<file path="src/rtl/serial_alu_ctrl_pkg.sv">
// serial_alu_ctrl_pkg: op codes, slice select encodings and FSM states shared by
// the bit-serial ALU sequencer and its decoder.
package serial_alu_ctrl_pkg;

    typedef enum logic [1:0] {
        ST_IDLE = 2'd0,
        ST_RUN  = 2'd1,
        ST_FIX  = 2'd2,
        ST_DONE = 2'd3
    } state_e;

    localparam logic [2:0] OP_AND = 3'b000;
    localparam logic [2:0] OP_OR  = 3'b001;
    localparam logic [2:0] OP_ADD = 3'b010;
    localparam logic [2:0] OP_SUB = 3'b011;
    localparam logic [2:0] OP_SLT = 3'b100;
    localparam logic [2:0] OP_NOR = 3'b101;

    localparam logic [1:0] SEL_AND  = 2'b00;
    localparam logic [1:0] SEL_OR   = 2'b10;
    localparam logic [1:0] SEL_SUM  = 2'b01;
    localparam logic [1:0] SEL_LESS = 2'b11;

    function automatic logic op_illegal(input logic [2:0] op);
        return op[2] & op[1];
    endfunction

endpackage

</file>
<file path="src/rtl/serial_alu_decode.sv">
// serial_alu_decode: maps latched op and sequencer state to the 1-bit slice controls.
// Controls are all zero outside RUN/FIX; illegal ops fall back to AND.
module serial_alu_decode
    import serial_alu_ctrl_pkg::*;
(
    input  state_e      state,
    input  logic [2:0]  op,
    output logic        ainvert,
    output logic        binvert,
    output logic [1:0]  operation,
    output logic        cin0,
    output logic        op_err,
    output logic        is_arith,
    output logic        is_slt
);

    logic active;
    logic sub_like;

    always_comb begin
        active    = (state == ST_RUN) || (state == ST_FIX);
        sub_like  = (op == OP_SUB) || (op == OP_SLT);
        op_err    = op_illegal(op);
        is_slt    = (op == OP_SLT);
        is_arith  = (op == OP_ADD) || (op == OP_SUB);
        ainvert   = active & (op == OP_NOR);
        binvert   = active & (sub_like || op == OP_NOR);
        cin0      = active & sub_like;
        operation = !active              ? SEL_AND  :
                    (state == ST_FIX)    ? SEL_LESS :
                    (op == OP_OR)        ? SEL_OR   :
                    (is_arith || is_slt) ? SEL_SUM  : SEL_AND;
    end

endmodule

</file>
<file path="src/rtl/serial_alu_ctrl.sv">
// serial_alu_ctrl: bit-serial sequencer driving a 1-bit ALU slice LSB first,
// holding the ripple carry between cycles and assembling the WIDTH-bit result.
module serial_alu_ctrl
    import serial_alu_ctrl_pkg::*;
#(
    parameter int WIDTH = 8
) (
    input  logic             clk,
    input  logic             rst_n,
    input  logic             start,
    input  logic [2:0]       op,
    input  logic [WIDTH-1:0] a_in,
    input  logic [WIDTH-1:0] b_in,
    output logic             busy,
    output logic             done,
    output logic [WIDTH-1:0] result,
    output logic             zero,
    output logic             carry_out,
    output logic             overflow,
    output logic             op_err,
    output logic             s_a,
    output logic             s_b,
    output logic             s_ainvert,
    output logic             s_binvert,
    output logic             s_cin,
    output logic             s_less,
    output logic [1:0]       s_operation,
    input  logic             s_result,
    input  logic             s_cout
);

    localparam int IW = $clog2(WIDTH);
    localparam logic [IW-1:0] LAST = IW'(WIDTH - 1);

    state_e           state_q, state_d;
    logic [IW-1:0]    idx_q, idx_d;
    logic [WIDTH-1:0] a_q, a_d, b_q, b_d, sh_q, sh_d, result_q, result_d;
    logic [2:0]       op_q, op_d;
    logic             carry_q, carry_d, set_q, set_d;
    logic             zero_q, zero_d, cout_q, cout_d, ovf_q, ovf_d, err_q, err_d;
    logic             busy_q, busy_d, done_q, done_d;
    logic             active, ovf_bit;
    logic             dec_cin0, dec_err, dec_arith, dec_slt;

    serial_alu_decode u_dec (
        .state     (state_q),
        .op        (op_q),
        .ainvert   (s_ainvert),
        .binvert   (s_binvert),
        .operation (s_operation),
        .cin0      (dec_cin0),
        .op_err    (dec_err),
        .is_arith  (dec_arith),
        .is_slt    (dec_slt)
    );

    // idx is parked at 0 in FIX, so bit 0 of the operands drives the slice there.
    assign active  = (state_q == ST_RUN) || (state_q == ST_FIX);
    assign s_a     = active & a_q[idx_q];
    assign s_b     = active & b_q[idx_q];
    assign s_cin   = active & ((idx_q == '0) ? dec_cin0 : carry_q);
    assign s_less  = (state_q == ST_FIX) & set_q;
    assign ovf_bit = s_cin ^ s_cout;

    assign busy      = busy_q;
    assign done      = done_q;
    assign result    = result_q;
    assign zero      = zero_q;
    assign carry_out = cout_q;
    assign overflow  = ovf_q;
    assign op_err    = err_q;

    always_comb begin
        state_d  = state_q;
        idx_d    = idx_q;
        a_d      = a_q;
        b_d      = b_q;
        op_d     = op_q;
        carry_d  = carry_q;
        set_d    = set_q;
        sh_d     = sh_q;
        result_d = result_q;
        zero_d   = zero_q;
        cout_d   = cout_q;
        ovf_d    = ovf_q;
        err_d    = err_q;
        busy_d   = busy_q;
        done_d   = 1'b0;
        case (state_q)
            ST_IDLE: begin
                if (start) begin
                    state_d = ST_RUN;
                    a_d     = a_in;
                    b_d     = b_in;
                    op_d    = op;
                    idx_d   = '0;
                    carry_d = 1'b0;
                    busy_d  = 1'b1;
                end
            end
            ST_RUN: begin
                sh_d[idx_q] = s_result;
                carry_d     = s_cout;
                idx_d       = idx_q + 1'b1;
                if (idx_q == LAST) begin
                    idx_d = '0;
                    set_d = s_result ^ ovf_bit;
                    if (dec_slt) begin
                        state_d = ST_FIX;
                    end else begin
                        state_d  = ST_DONE;
                        busy_d   = 1'b0;
                        done_d   = 1'b1;
                        result_d = dec_err ? '0 : sh_d;
                        zero_d   = (result_d == '0);
                        cout_d   = dec_arith & s_cout;
                        ovf_d    = dec_arith & ovf_bit;
                        err_d    = dec_err;
                    end
                end
            end
            ST_FIX: begin
                state_d  = ST_DONE;
                busy_d   = 1'b0;
                done_d   = 1'b1;
                result_d = {{(WIDTH-1){1'b0}}, s_result};
                zero_d   = !s_result;
                cout_d   = 1'b0;
                ovf_d    = 1'b0;
                err_d    = 1'b0;
            end
            default: state_d = ST_IDLE;
        endcase
    end

    always_ff @(posedge clk) begin
        if (!rst_n) begin
            state_q  <= ST_IDLE;
            idx_q    <= '0;
            a_q      <= '0;
            b_q      <= '0;
            op_q     <= '0;
            carry_q  <= 1'b0;
            set_q    <= 1'b0;
            sh_q     <= '0;
            result_q <= '0;
            zero_q   <= 1'b0;
            cout_q   <= 1'b0;
            ovf_q    <= 1'b0;
            err_q    <= 1'b0;
            busy_q   <= 1'b0;
            done_q   <= 1'b0;
        end else begin
            state_q  <= state_d;
            idx_q    <= idx_d;
            a_q      <= a_d;
            b_q      <= b_d;
            op_q     <= op_d;
            carry_q  <= carry_d;
            set_q    <= set_d;
            sh_q     <= sh_d;
            result_q <= result_d;
            zero_q   <= zero_d;
            cout_q   <= cout_d;
            ovf_q    <= ovf_d;
            err_q    <= err_d;
            busy_q   <= busy_d;
            done_q   <= done_d;
        end
    end

endmodule
</file>
<file path="config.mk">
export PLATFORM = asap7
export DESIGN_NAME = serial_alu_ctrl
export DESIGN_NICKNAME = d
export VERILOG_FILES = /design/src/rtl/serial_alu_ctrl_pkg.sv /design/src/rtl/serial_alu_decode.sv /design/src/rtl/serial_alu_ctrl.sv
export SDC_FILE = /design/constraint.sdc
export NUM_CORES = 1
export LEC_CHECK = 0
export ABC_AREA = 1
export BUFFER_PORTS_ARGS = -buffer_cell BUFx2_ASAP7_75t_R
export CAP_MARGIN = 20
export CORE_MARGIN = 1
export CORE_UTILIZATION = 55
export CORNER = BC
export CTS_CLUSTER_DIAMETER = 20
export DETAILED_ROUTE_END_ITERATION = 8
export PLACE_DENSITY_LB_ADDON = 0.2
export SYNTH_ARGS = -nofsm -noshare
export SYNTH_HDL_FRONTEND = slang
export SYNTH_SLANG_ARGS = --single-unit
export TNS_END_PERCENT = 30
</file>
<file path="constraint.sdc">
# times in ps, capacitances in fF
create_clock -name clk -period 430 [get_ports clk]
set_input_delay 64.5 -clock clk [delete_from_list [all_inputs] [get_ports clk]]
set_output_delay 64.5 -clock clk [all_outputs]
set_load 2 [all_outputs]
</file>
<file path="asap7_excerpts/config.mk">
# From asap7/config.mk (excerpt)
# The design's config.mk overrides what is set with ?=.
export DONT_USE_CELLS          = *x1p*_ASAP7* *xp*_ASAP7*
export DONT_USE_CELLS          += SDF* ICG*
export IO_PLACER_H             ?= M4
export IO_PLACER_V             ?= M5
export MIN_ROUTING_LAYER       ?= M2
export MIN_CLK_ROUTING_LAYER   ?= M4
export MAX_ROUTING_LAYER       ?= M7
</file>
<file path="asap7_excerpts/tech.lef">
# From asap7/lef/asap7_tech_1x_201209.lef (excerpt)
LAYER M1
  TYPE ROUTING ;
  DIRECTION VERTICAL ;
  PITCH 0.036 ;
  WIDTH 0.018 ;
END M1
LAYER M2
  TYPE ROUTING ;
  DIRECTION HORIZONTAL ;
  WIDTH 0.018 ;
  PITCH 0.045 0.036 ;
END M2
LAYER M3
  TYPE ROUTING ;
  DIRECTION VERTICAL ;
  PITCH 0.036 ;
  WIDTH 0.018 ;
END M3
LAYER M4
  TYPE ROUTING ;
  DIRECTION HORIZONTAL ;
  PITCH 0.048 ;
  WIDTH 0.024 ;
END M4
LAYER M5
  TYPE ROUTING ;
  DIRECTION VERTICAL ;
  PITCH 0.048 ;
  WIDTH 0.024 ;
END M5
LAYER M6
  TYPE ROUTING ;
  DIRECTION HORIZONTAL ;
  PITCH 0.064 ;
  WIDTH 0.032 ;
END M6
LAYER M7
  TYPE ROUTING ;
  DIRECTION VERTICAL ;
  PITCH 0.064 ;
  WIDTH 0.032 ;
  TYPE ROUTING ;
  DIRECTION VERTICAL ;
END M7
# From asap7/lef/asap7sc7p5t_28_R_1x_220121a.lef (excerpt)
SITE asap7sc7p5t
  CLASS CORE ;
  SIZE 0.054 BY 0.270 ;
END asap7sc7p5t
</file>
<file path="asap7_excerpts/setRC.tcl">
# From asap7/setRC.tcl (excerpt)
# Resistance in kohm and capacitance in fF, per um of wire. Final timing uses extracted values instead.
set_layer_rc -layer M2 -resistance 4.62311E-02 -capacitance 1.84542E-01
set_layer_rc -layer M3 -resistance 3.63251E-02 -capacitance 1.53955E-01
set_layer_rc -layer M4 -resistance 2.03083E-02 -capacitance 1.89434E-01
set_layer_rc -layer M5 -resistance 1.93005E-02 -capacitance 1.71593E-01
set_layer_rc -layer M6 -resistance 1.18619E-02 -capacitance 1.76146E-01
set_layer_rc -layer M7 -resistance 1.25311E-02 -capacitance 1.47030E-01
set_wire_rc -signal -resistance 3.23151E-02 -capacitance 1.73323E-01
set_wire_rc -clock -resistance 5.13971E-02 -capacitance 1.44549E-01
</file>
<file path="asap7_excerpts/cells.lib">
/* Excerpt of the cell library that the flow read, with its values unchanged. Cells: for some kinds
   of gate, the type with the most total area after synthesis (run 1). Some cells of the worst setup
   path after synthesis (run 1) are included. Delay tables are given for some arcs of that path.
   Where several tables fit an arc's edges, the slowest sets its delay; tables that set no delay on
   this path are left out. Further tables are examples, with their first few index points only. All
   files have the units and conditions of the first. Everything else is left out. */
/* asap7/lib/NLDM/asap7sc7p5t_AO_RVT_FF_nldm_211120.lib.gz */
library (asap7sc7p5t_AO_RVT_FF_nldm_211120) {
  delay_model : table_lookup;
  capacitive_load_unit (1,ff);
  leakage_power_unit : "1pW";
  time_unit : "1ps";
  voltage_unit : "1V";
  input_threshold_pct_fall : 50;
  input_threshold_pct_rise : 50;
  nom_temperature : 0;
  nom_voltage : 0.77;
  output_threshold_pct_fall : 50;
  output_threshold_pct_rise : 50;
  slew_lower_threshold_pct_fall : 10;
  slew_lower_threshold_pct_rise : 10;
  slew_upper_threshold_pct_fall : 90;
  slew_upper_threshold_pct_rise : 90;
  operating_conditions (PVT_0P77V_0C) {
    process : 1;
    temperature : 0;
    voltage : 0.77;
  }
  lu_table_template (delay_template_7x7_x1) {
    variable_1 : input_net_transition;
    variable_2 : total_output_net_capacitance;
  }
  cell (AO22x1_ASAP7_75t_R) {
    area : 0.13122;
    pin (Y) {
      direction : output;
      function : "(A1 * A2) + (B1 * B2)";
      timing () {
        related_pin : "B1";
        timing_sense : positive_unate;
        timing_type : combinational;
        when : "(!A1 * A2 * B2)";
        cell_fall (delay_template_7x7_x1) {
          index_1 ("5, 10, 20, 40, 80, 160, 320");
          index_2 ("0.72, 1.44, 2.88, 5.76, 11.52, 23.04, 46.08");
          values ( \
            "17.9028, 20.2715, 24.2617, 31.3879, 44.9181, 71.6076, 124.848", \
            "19.3033, 21.6672, 25.6709, 32.7941, 46.324, 73.0184, 126.269", \
            "22.463, 24.8038, 28.7521, 35.8788, 49.4147, 76.1011, 129.35", \
            "27.6652, 30.0832, 34.1575, 41.3251, 54.7311, 81.4161, 134.656", \
            "34.9541, 37.4638, 41.6523, 48.8804, 62.475, 89.286, 142.565", \
            "45.3248, 48.0885, 52.4411, 59.8622, 73.4862, 100.277, 153.65", \
            "60.9065, 64.1218, 68.9325, 76.4782, 90.3115, 116.981, 170.229" \
          );
        }
      }
    }
    pin (A1) {
      direction : input;
      capacitance : 0.415121;
      rise_capacitance : 0.415121;
      fall_capacitance : 0.414887;
    }
    pin (A2) {
      direction : input;
      capacitance : 0.451093;
      rise_capacitance : 0.445555;
      fall_capacitance : 0.451093;
    }
    pin (B1) {
      direction : input;
      capacitance : 0.439486;
      rise_capacitance : 0.439486;
      fall_capacitance : 0.434294;
    }
    pin (B2) {
      direction : input;
      capacitance : 0.466129;
      rise_capacitance : 0.466129;
      fall_capacitance : 0.465552;
    }
  }
}
/* asap7/lib/NLDM/asap7sc7p5t_INVBUF_RVT_FF_nldm_220122.lib.gz */
library (asap7sc7p5t_INVBUF_RVT_FF_nldm_211120) {
  cell (INVx1_ASAP7_75t_R) {
    area : 0.04374;
    leakage_power () {
      value : 32.6162;
    }
    pin (Y) {
      direction : output;
      function : "!A";
    }
    pin (A) {
      direction : input;
      capacitance : 0.683716;
      rise_capacitance : 0.683678;
      fall_capacitance : 0.683716;
    }
  }
}
/* asap7/lib/NLDM/asap7sc7p5t_OA_RVT_FF_nldm_211120.lib.gz */
library (asap7sc7p5t_OA_RVT_FF_nldm_211120) {
  lu_table_template (delay_template_7x7_x1) {
    variable_1 : input_net_transition;
    variable_2 : total_output_net_capacitance;
  }
  power_lut_template (power_template_7x7_x1) {
    variable_1 : input_transition_time;
    variable_2 : total_output_net_capacitance;
  }
  cell (OA21x2_ASAP7_75t_R) {
    area : 0.10206;
    leakage_power () {
      value : 118.393;
    }
    pin (Y) {
      direction : output;
      function : "(A1 * B) + (A2 * B)";
      internal_power () {
        related_pin : "B";
        when : "(!A1 * A2)";
        rise_power (power_template_7x7_x1) {
          index_1 ("5, 10");
          index_2 ("1.44, 2.88");
          values ( \
            "0.2211, 0.231332", \
            "0.215092, 0.224645" \
          );
        }
      }
    }
    pin (A1) {
      direction : input;
      capacitance : 0.618357;
      rise_capacitance : 0.61012;
      fall_capacitance : 0.618357;
    }
    pin (A2) {
      direction : input;
      capacitance : 0.64849;
      rise_capacitance : 0.64849;
      fall_capacitance : 0.648421;
    }
    pin (B) {
      direction : input;
      capacitance : 0.636321;
      rise_capacitance : 0.636321;
      fall_capacitance : 0.629252;
    }
  }
  cell (OA221x2_ASAP7_75t_R) {
    area : 0.23328;
    pin (Y) {
      direction : output;
      function : "(A1 * B1 * C) + (A1 * B2 * C) + (A2 * B1 * C) + (A2 * B2 * C)";
      timing () {
        related_pin : "B2";
        timing_sense : positive_unate;
        timing_type : combinational;
        when : "(A1 * !A2 * !B1 * C)";
        cell_fall (delay_template_7x7_x1) {
          index_1 ("5, 10, 20, 40, 80, 160, 320");
          index_2 ("1.44, 2.88, 5.76, 11.52, 23.04, 46.08, 92.16");
          values ( \
            "22.8921, 25.7014, 30.2277, 37.8903, 51.8113, 78.7738, 132.382", \
            "24.1364, 26.9421, 31.4659, 39.1226, 53.0522, 80.017, 133.623", \
            "27.1048, 29.9007, 34.4087, 42.0746, 56.0119, 82.975, 136.591", \
            "33.0725, 35.8975, 40.4665, 48.136, 62.1099, 89.0728, 142.691", \
            "42.0717, 45.0898, 49.8222, 57.7026, 71.7974, 98.8286, 152.444", \
            "55.3093, 58.633, 63.6764, 71.7602, 85.9623, 113.097, 166.848", \
            "76.1415, 79.8407, 85.4017, 93.9413, 108.39, 135.491, 189.229" \
          );
        }
      }
    }
    pin (A1) {
      direction : input;
      capacitance : 0.961795;
      rise_capacitance : 0.961795;
      fall_capacitance : 0.953844;
    }
    pin (A2) {
      direction : input;
      capacitance : 1.02501;
      rise_capacitance : 1.02501;
      fall_capacitance : 1.00875;
    }
    pin (B1) {
      direction : input;
      capacitance : 0.942725;
      rise_capacitance : 0.942725;
      fall_capacitance : 0.935752;
    }
    pin (B2) {
      direction : input;
      capacitance : 1.00898;
      rise_capacitance : 1.00898;
      fall_capacitance : 0.994162;
    }
    pin (C) {
      direction : input;
      capacitance : 0.985599;
      rise_capacitance : 0.983979;
      fall_capacitance : 0.985599;
    }
  }
}
/* asap7/lib/NLDM/asap7sc7p5t_SIMPLE_RVT_FF_nldm_211120.lib.gz */
library (asap7sc7p5t_SIMPLE_RVT_FF_nldm_250407) {
  lu_table_template (delay_template_7x7) {
    variable_1 : input_net_transition;
    variable_2 : total_output_net_capacitance;
  }
  cell (NAND2x1_ASAP7_75t_R) {
    area : 0.08748;
    cell_leakage_power : 73.0228;
    leakage_power () {
      value : 73.0228;
    }
    pin (Y) {
      direction : output;
      function : "(!A) + (!B)";
      timing () {
        related_pin : "A";
        timing_sense : negative_unate;
        timing_type : combinational;
        cell_rise (delay_template_7x7) {
          index_1 ("5, 10, 20, 40, 80, 160, 320");
          index_2 ("0.72, 1.44, 2.88, 5.76, 11.52, 23.04, 46.08");
          values ( \
            "7.75494, 9.7572, 13.6493, 21.2951, 36.4812, 66.7706, 127.311", \
            "9.39398, 11.4082, 15.3268, 23.0008, 38.2052, 68.507, 129.047", \
            "12.2943, 14.6909, 18.764, 26.4519, 41.6977, 72.0438, 132.584", \
            "16.4925, 19.5726, 24.8797, 33.49, 48.736, 79.0879, 139.679", \
            "22.6271, 26.6672, 33.6571, 44.9163, 62.784, 93.2773, 153.858", \
            "31.9254, 37.2873, 46.4897, 61.2265, 84.8613, 121.191, 182.38", \
            "47.13, 54.009, 65.6682, 85.2453, 116.418, 164.373, 238.201" \
          );
        }
      }
    }
    pin (A) {
      direction : input;
      capacitance : 1.07898;
      rise_capacitance : 1.07898;
      fall_capacitance : 1.04531;
    }
    pin (B) {
      direction : input;
      capacitance : 1.08055;
      rise_capacitance : 1.07894;
      fall_capacitance : 1.08055;
    }
  }
}
/* asap7/lib/NLDM/asap7sc7p5t_SEQ_RVT_FF_nldm_220123.lib */
library (asap7sc7p5t_SEQ_RVT_FF_nldm_220123) {
  power_lut_template (passive_power_template_7x1) {
    variable_1 : input_transition_time;
  }
  cell (DFFHQNx1_ASAP7_75t_R) {
    area : 0.2916;
    leakage_power () {
      value : 150.698;
    }
    pin (QN) {
      direction : output;
      function : "IQN";
    }
    pin (CLK) {
      direction : input;
      capacitance : 0.52201;
      rise_capacitance : 0.517449;
      fall_capacitance : 0.52201;
      internal_power () {
        when : "(!D * !QN)";
        fall_power (passive_power_template_7x1) {
          index_1 ("5, 10");
          values ( \
            "0.729938, 0.724046" \
          );
        }
      }
    }
    pin (D) {
      direction : input;
      capacitance : 0.62135;
      rise_capacitance : 0.62135;
      fall_capacitance : 0.619256;
    }
    ff (IQN,IQNN) {
      clocked_on : "CLK";
      next_state : "!D";
    }
  }
}
</file>
## Use of the excerpt's cells after synthesis (run 1)

Instances and area:

| cell | count | total area (µm²) |
|---|---|---|
| DFFHQNx1 | 48 | 13.997 |
| OA21x2 | 58 | 5.919 |
| INVx1 | 61 | 2.668 |
| NAND2x1 | 23 | 2.012 |
| AO22x1 | 7 | 0.919 |
| OA221x2 | 2 | 0.467 |
| other types (21) | 126 | 13.326 |
| all cells | 325 | 39.308 |

## Slew, load and delay along the worst setup path after synthesis (run 1)

Ideal clock, no wire load.

- Path type: register -> output
- Clock arrival at the launching flip-flop: 0.0 ps

Arc by arc:

| cell | pins | edges | slew at the input (ps) | fanout | load capacitance (fF) | arc delay (ps) | arrival at the output (ps) |
|---|---|---|---|---|---|---|---|
| DFFHQNx1 | CLK->QN | rise->fall | 0.0 | 1 | 1.33 | 33.7 | 33.7 |
| BUFx6f | A->Y | fall->fall | 16.7 | 8 | 8.90 | 18.5 | 52.2 |
| NAND2x1 | A->Y | fall->rise | 11.2 | 5 | 5.54 | 22.8 | 75.0 |
| INVx1 | A->Y | rise->fall | 38.1 | 5 | 3.17 | 19.1 | 94.2 |
| AO22x1 | B1->Y | fall->fall | 23.9 | 1 | 0.63 | 23.2 | 117.4 |
| AO21x1 | B->Y | fall->fall | 8.1 | 1 | 0.99 | 16.5 | 133.9 |
| OA221x2 | B2->Y | fall->fall | 8.8 | 1 | 2.00 | 24.9 | 158.8 |

- Arrival: 158.8 ps
- Required time: 365.5 ps
- Setup slack: 206.7 ps

==> metrics.txt, run 1 <==
Net Switching 0.154 mW; maximum clock path buffer count 2; RSZ-0062 raised after global routing false; clock root cell BUFx2; Die W 10.5 µm; Ant. Diodes 0; Comb pwr share 0.329; Crit. End Element primary output; post-synth cell types 27; via count 2648; Synthesized Nets 349; P_int 0.321 mW; sequential fraction of the synthesis area 0.356; Placer Congestion 0.533; Hold Path Origin op[0]; Final Hold Fails 0; core area 70.5 µm²; leakage 28.0 nW; Post-CTS Setup Bufs 0; crit path time final 348 ps; synthesized flop and latch total 48; drt first pass iters 3; depth of the CTS H-tree 2; max cap viols 0; GRT Overall Usage 0.0750; synth-to-layout area growth 11.2%; row cnt 31; top_reg_cell synth DFFHQNx1; I/O pin cnt 46; Critical Path Fanout Max 11; CP startpoint kind flop; period utilization 0.810; mean number of vias per cell 6.27; routed len/inst 1.51 µm; FF/Latch Area 14.0 µm²; global-route wire length before repair 1.09 mm; Clk Latency, worst-skew pair 42 ps; Seq pwr share 0.438; Die Ht 10.5 µm; CTS tree done; post-route ant nets 0; final WL 637 µm; DRC viols 0; clk sink count 48; Worst VDD drop 0.00315 V; initial DRC count 46; synth cell count leaders 61 x INVx1, 58 x OA21x2, 48 x DFFHQNx1; clock skew 4.86 ps; CP required 366 ps; Synth top area share 0.356; Fillers 401; mapped cell area 39.3 µm²; WHS 33.0 ps; hold depth 2; FF-to-FF End result[6]; clk slew on worst S/H paths 33 ps; worst slew pin tran 133 ps; Final #Nets 383; status finished clean; placed inst area 42.7 µm²; R2R cell count 7; largest net degree at the start of global routing 47; die area 109 µm²; GR Overflow Total 0; Finished Cell Area 43.7 µm²; most numerous cell in the Yosys netlist INVx1; pwr dens 10900 mW/mm²; Worst Hold Class in2reg; reg2reg setup slack 147 ps; Hold EP op_q[0]; Multi-input gate area 20.8 µm²; Relative slew margins 0.584; Synth area leaders DFFHQNx1 36%, OA21x2 15%, INVx1 6.8%, NAND2x1 5.1%, OAI21x1 4.5%; Initial Utilization 0.557; async set-or-reset flop fraction in the synthesized netlist 0; max-slew violation count 0; reg-to-reg startpoint idx_q[2]; crit path DAT 284 ps; yosys warns 1; area leader, netlist DFFHQNx1; vias in the first global route 2604; syn avg cell area 0.121 µm²; crit path kind reg2out; Hold-fix buffers, CTS 0; Post-CTS Resized 0; Setup TNS Final 0 ps; clock network fraction of design power 0.234; PortBufs 45; FMAX 2870 MHz; share of layout cells above drive strength 1 0.417; Final HPWL DP 488 µm; CTS Buf Count 5; Synth Instances 325; Net Sw Frac 0.324; setup violators final 0
==> logic make-up after synthesis <==
kind of cell | Yosys count | share of synthesized area
AOI/OAI and AO/OA | 112 | 0.307
and+or+nand+nor | 84 | 0.223
buffers and inverters | 81 | 0.114
DFF | 48 | 0.356
==> power groups by stage <==
stage / sequential, mW / combinational [mW] / clock, mW
after floorplan: 0.211 / 0.145 / 0
after global placement: 0.214 / 0.155 / 0
after detailed placement: 0.214 / 0.156 / 0
after CTS: 0.208 / 0.156 / 0.112
after global routing: 0.209 / 0.164 / 0.116
final: 0.208 / 0.156 / 0.111
==> worst max-delay path: stages (launching register included) <==
cell and delay [ps]:
DFFHQNx1 76, INVx1 69, NOR2x2 25, NAND3x1 32, NAND2x2 13, INVx1 8, BUFx2 15
==> per-layer routing <==
metal | wire length [µm] | vias to the layer above | global-route usage | share of wire
M7 | 0 | - | 0 | 0
M6 | 0 | 0 | 0 | 0
M5 | 21 | 0 | 0.0214 | 0.033
M4 | 47 | 30 | 0.0301 | 0.074
M3 | 312 | 85 | 0.154 | 0.49
M2 | 255 | 1420 | 0.159 | 0.40
M1 | - | 1113 | - | -
==> stage by stage <==
step	worst slack, ps	cells	util	power (mW)
final	81.6	422	0.620	0.474
after floorplan	207	325	-	0.356
after global placement	139	414	0.606	0.369
after CTS	81.2	422	0.620	0.476
after detailed placement	131	414	0.606	0.370
after global routing	69.9	422	0.620	0.488
==> cell usage in the layout (no fill, tap or decap), drive strengths merged <==
cell type / count
OA221: 2
OR2: 1
DFFHQN: 48
OA211: 2
OA21: 58
AND4: 2
AO22: 9
AOI21: 5
BUF: 53
NAND2: 28
NAND3: 9
AND3: 7
AO21: 19
INV: 63
OAI21: 15
AND2: 21
NOR2: 15
OR3: 1
AO32: 2
==> layout make-up <==
class,count,share of cell area
Timing Repair Buffer,45,0.0751
Sequential cell,48,0.320
Tap cell,62,0.0414
Clock buffer,8,0.0227
Multi-Input combinational cell,196,0.476
Inverter,63,0.0641
==> how the worst max path moves through the flow <==
stage              from  endpoint  cells past startpoint  slack, ps
4_1_cts        idx_q[2]     s_cin                      6         81
3_3_place_gp   idx_q[2]     s_cin                      6        139
5_1_grt        idx_q[2]     s_cin                      6         70
2_1_floorplan  idx_q[0]       s_a                      6        207
6_report       idx_q[2]     s_cin                      6         82
3_5_place_dp   idx_q[2]     s_cin                      6        131
==> flip-flops by register name, indices dropped and copies added (netlist names) <==
name	cells
a_q	8
b_q	8
busy	1
carry_out	1
carry_q	1
done	1
idx_q	3
op_err	1
op_q	3
overflow	1
result	8
set_q	1
sh_q	8
state_q	2
zero	1
(Power assumes the default switching activity.)
==> run 2: changes to the inputs <==
--- a/config.mk
+++ b/config.mk
@@ -9,7 +9,7 @@
 export BUFFER_PORTS_ARGS = -buffer_cell BUFx2_ASAP7_75t_R
 export CAP_MARGIN = 20
 export CORE_MARGIN = 1
-export CORE_UTILIZATION = 55
+export CORE_UTILIZATION = 52
 export CORNER = BC
 export CTS_CLUSTER_DIAMETER = 20
 export DETAILED_ROUTE_END_ITERATION = 8
==> constraint.sdc (replaced) <==
# times in ps, capacitances in fF
create_clock -name clk -period 300 [get_ports clk]
set_input_delay 45 -clock clk [delete_from_list [all_inputs] [get_ports clk]]
set_output_delay 45 -clock clk [all_outputs]
set_load 2 [all_outputs]
==> run 2 against run 1 <==
- worst hold slack got worse by 20 ps
- critical path type unchanged
- largest power group unchanged
- final cell count increased by 0.47%
- highest routed layer unchanged
- die area is 4.7% higher
==> metrics.txt, run 2 (synthesis gave the netlist of run 1 again) <==
share of layout cells above drive strength 1 0.423; M2 track demand over resource 0.159; core area 72.3 µm²; clk slew on worst S/H paths 35 ps; final WL 652 µm; grt M4 use 0.0292; pwr dens 14600 mW/mm²; status finished clean; Final HPWL DP 493 µm; Crit. End Element primary output; post-route ant nets 0; I/O pin cnt 46; mean number of vias per cell 6.25; Die Ht 10.7 µm; Clk Latency, worst-skew pair 43 ps; PortBufs 45; vias in the first global route 2567; most frequent cells in the layout 61 x INVx1, 58 x OA21x2, 50 x BUFx2; Initial Utilization 0.544; pre-CTS setup slack 53.5 ps; DRC viols 0; FMAX 3450 MHz; Placer Congestion 0.516; routed len/inst 1.54 µm; maximum clock path buffer count 2; depth of the CTS H-tree 2; most common cell after layout, fill and taps aside INVx1; M3 GRT Util 0.151; clock skew 4.05 ps; R2R cell count 7; Die W 10.7 µm; Critical Path Fanout Max 8; Final #Nets 385; clock root cell BUFx2; worst slew pin tran 126 ps; crit path kind reg2out; DP Cell Count 416; largest net degree at the start of global routing 47; CP startpoint kind flop; Setup TNS Final 0 ps; period utilization 0.965; Finished Cell Area 43.5 µm²; GRT Overall Usage 0.0746; non-filler cells in the finished layout 424; Tot Pwr 0.633 mW; leakage 27.8 nW; hold depth 2; setup violators final 0; Hold-fix buffers, CTS 0; drt first pass iters 2; max-slew violation count 0; initial DRC count 44; final core occ 0.601; via count 2648; RSZ-0062 raised after global routing false; die area 114 µm²; Worst VDD drop 0.00320 V; Worst Hold Class in2reg; Ant. Diodes 0; PnR worst setup slack 10.4 ps; CTS tree done; placed inst area 42.9 µm²; Final Hold Fails 0; Relative slew margins 0.607; GR Overflow Total 0; busiest grt layer M2; synth-to-layout area growth 10.6%; crit path DAT 245 ps; row cnt 31; max cap viols 0; clk sink count 48; CTS Buf Count 5; CP required 255 ps; global-route wire length before repair 1.10 mm; crit path time final 290 ps; WHS 13.0 ps
## run 2: report_power, final
| group | switching (mW) | total, mW | leakage, nW | internal, mW |
|---|---|---|---|---|
| Combinational | 0.124 | 0.224 | 19.6 | 0.0998 |
| Sequential | 0.0165 | 0.298 | 7.85 | 0.281 |
| Clock | 0.0826 | 0.111 | 0.364 | 0.0288 |
| Total | 0.223 | 0.633 | 27.8 | 0.410 |
## run 2: path summary, 6_finish.rpt
path,slack (ps),startpoint,endpoint
max,10,idx_q[0],s_a
min,13,a_in[6],a_q[6]
max reg2reg,76,idx_q[2],result[4]
min reg2reg,49,sh_q[7],sh_q[7]
## run 2: critical path, cell delays in order (launching register included)
cell and delay, ps:
DFFHQNx2 64, NAND2x1 34, INVx1 23, AO22x1 25, AO21x1 17, OA221x2 23
BUFx2 16
## run 2: area by class of cell
cell class / count / area [µm²]
clock inverter: 3 / 0.219
multi-input combinational: 196 / 20.8
clock buffer: 5 / 0.365
sequential: 48 / 14.0
timing repair buffer: 47 / 3.46
tap: 62 / 1.81
inverter: 63 / 2.80
fill: 418 / 28.8
## run 2: what timing repair did
action | in CTS | in global routing
setup buffers | 0 | 0
setup endpoints to repair | 1 | 0
gates resized for setup | 1 | 0
## run 2: metal layers
layer	wire length (µm)	part of all wire
M4	44	0.067
M5	22	0.034
M2	272	0.42
M3	312	0.48
M7	0	0
M6	0	0
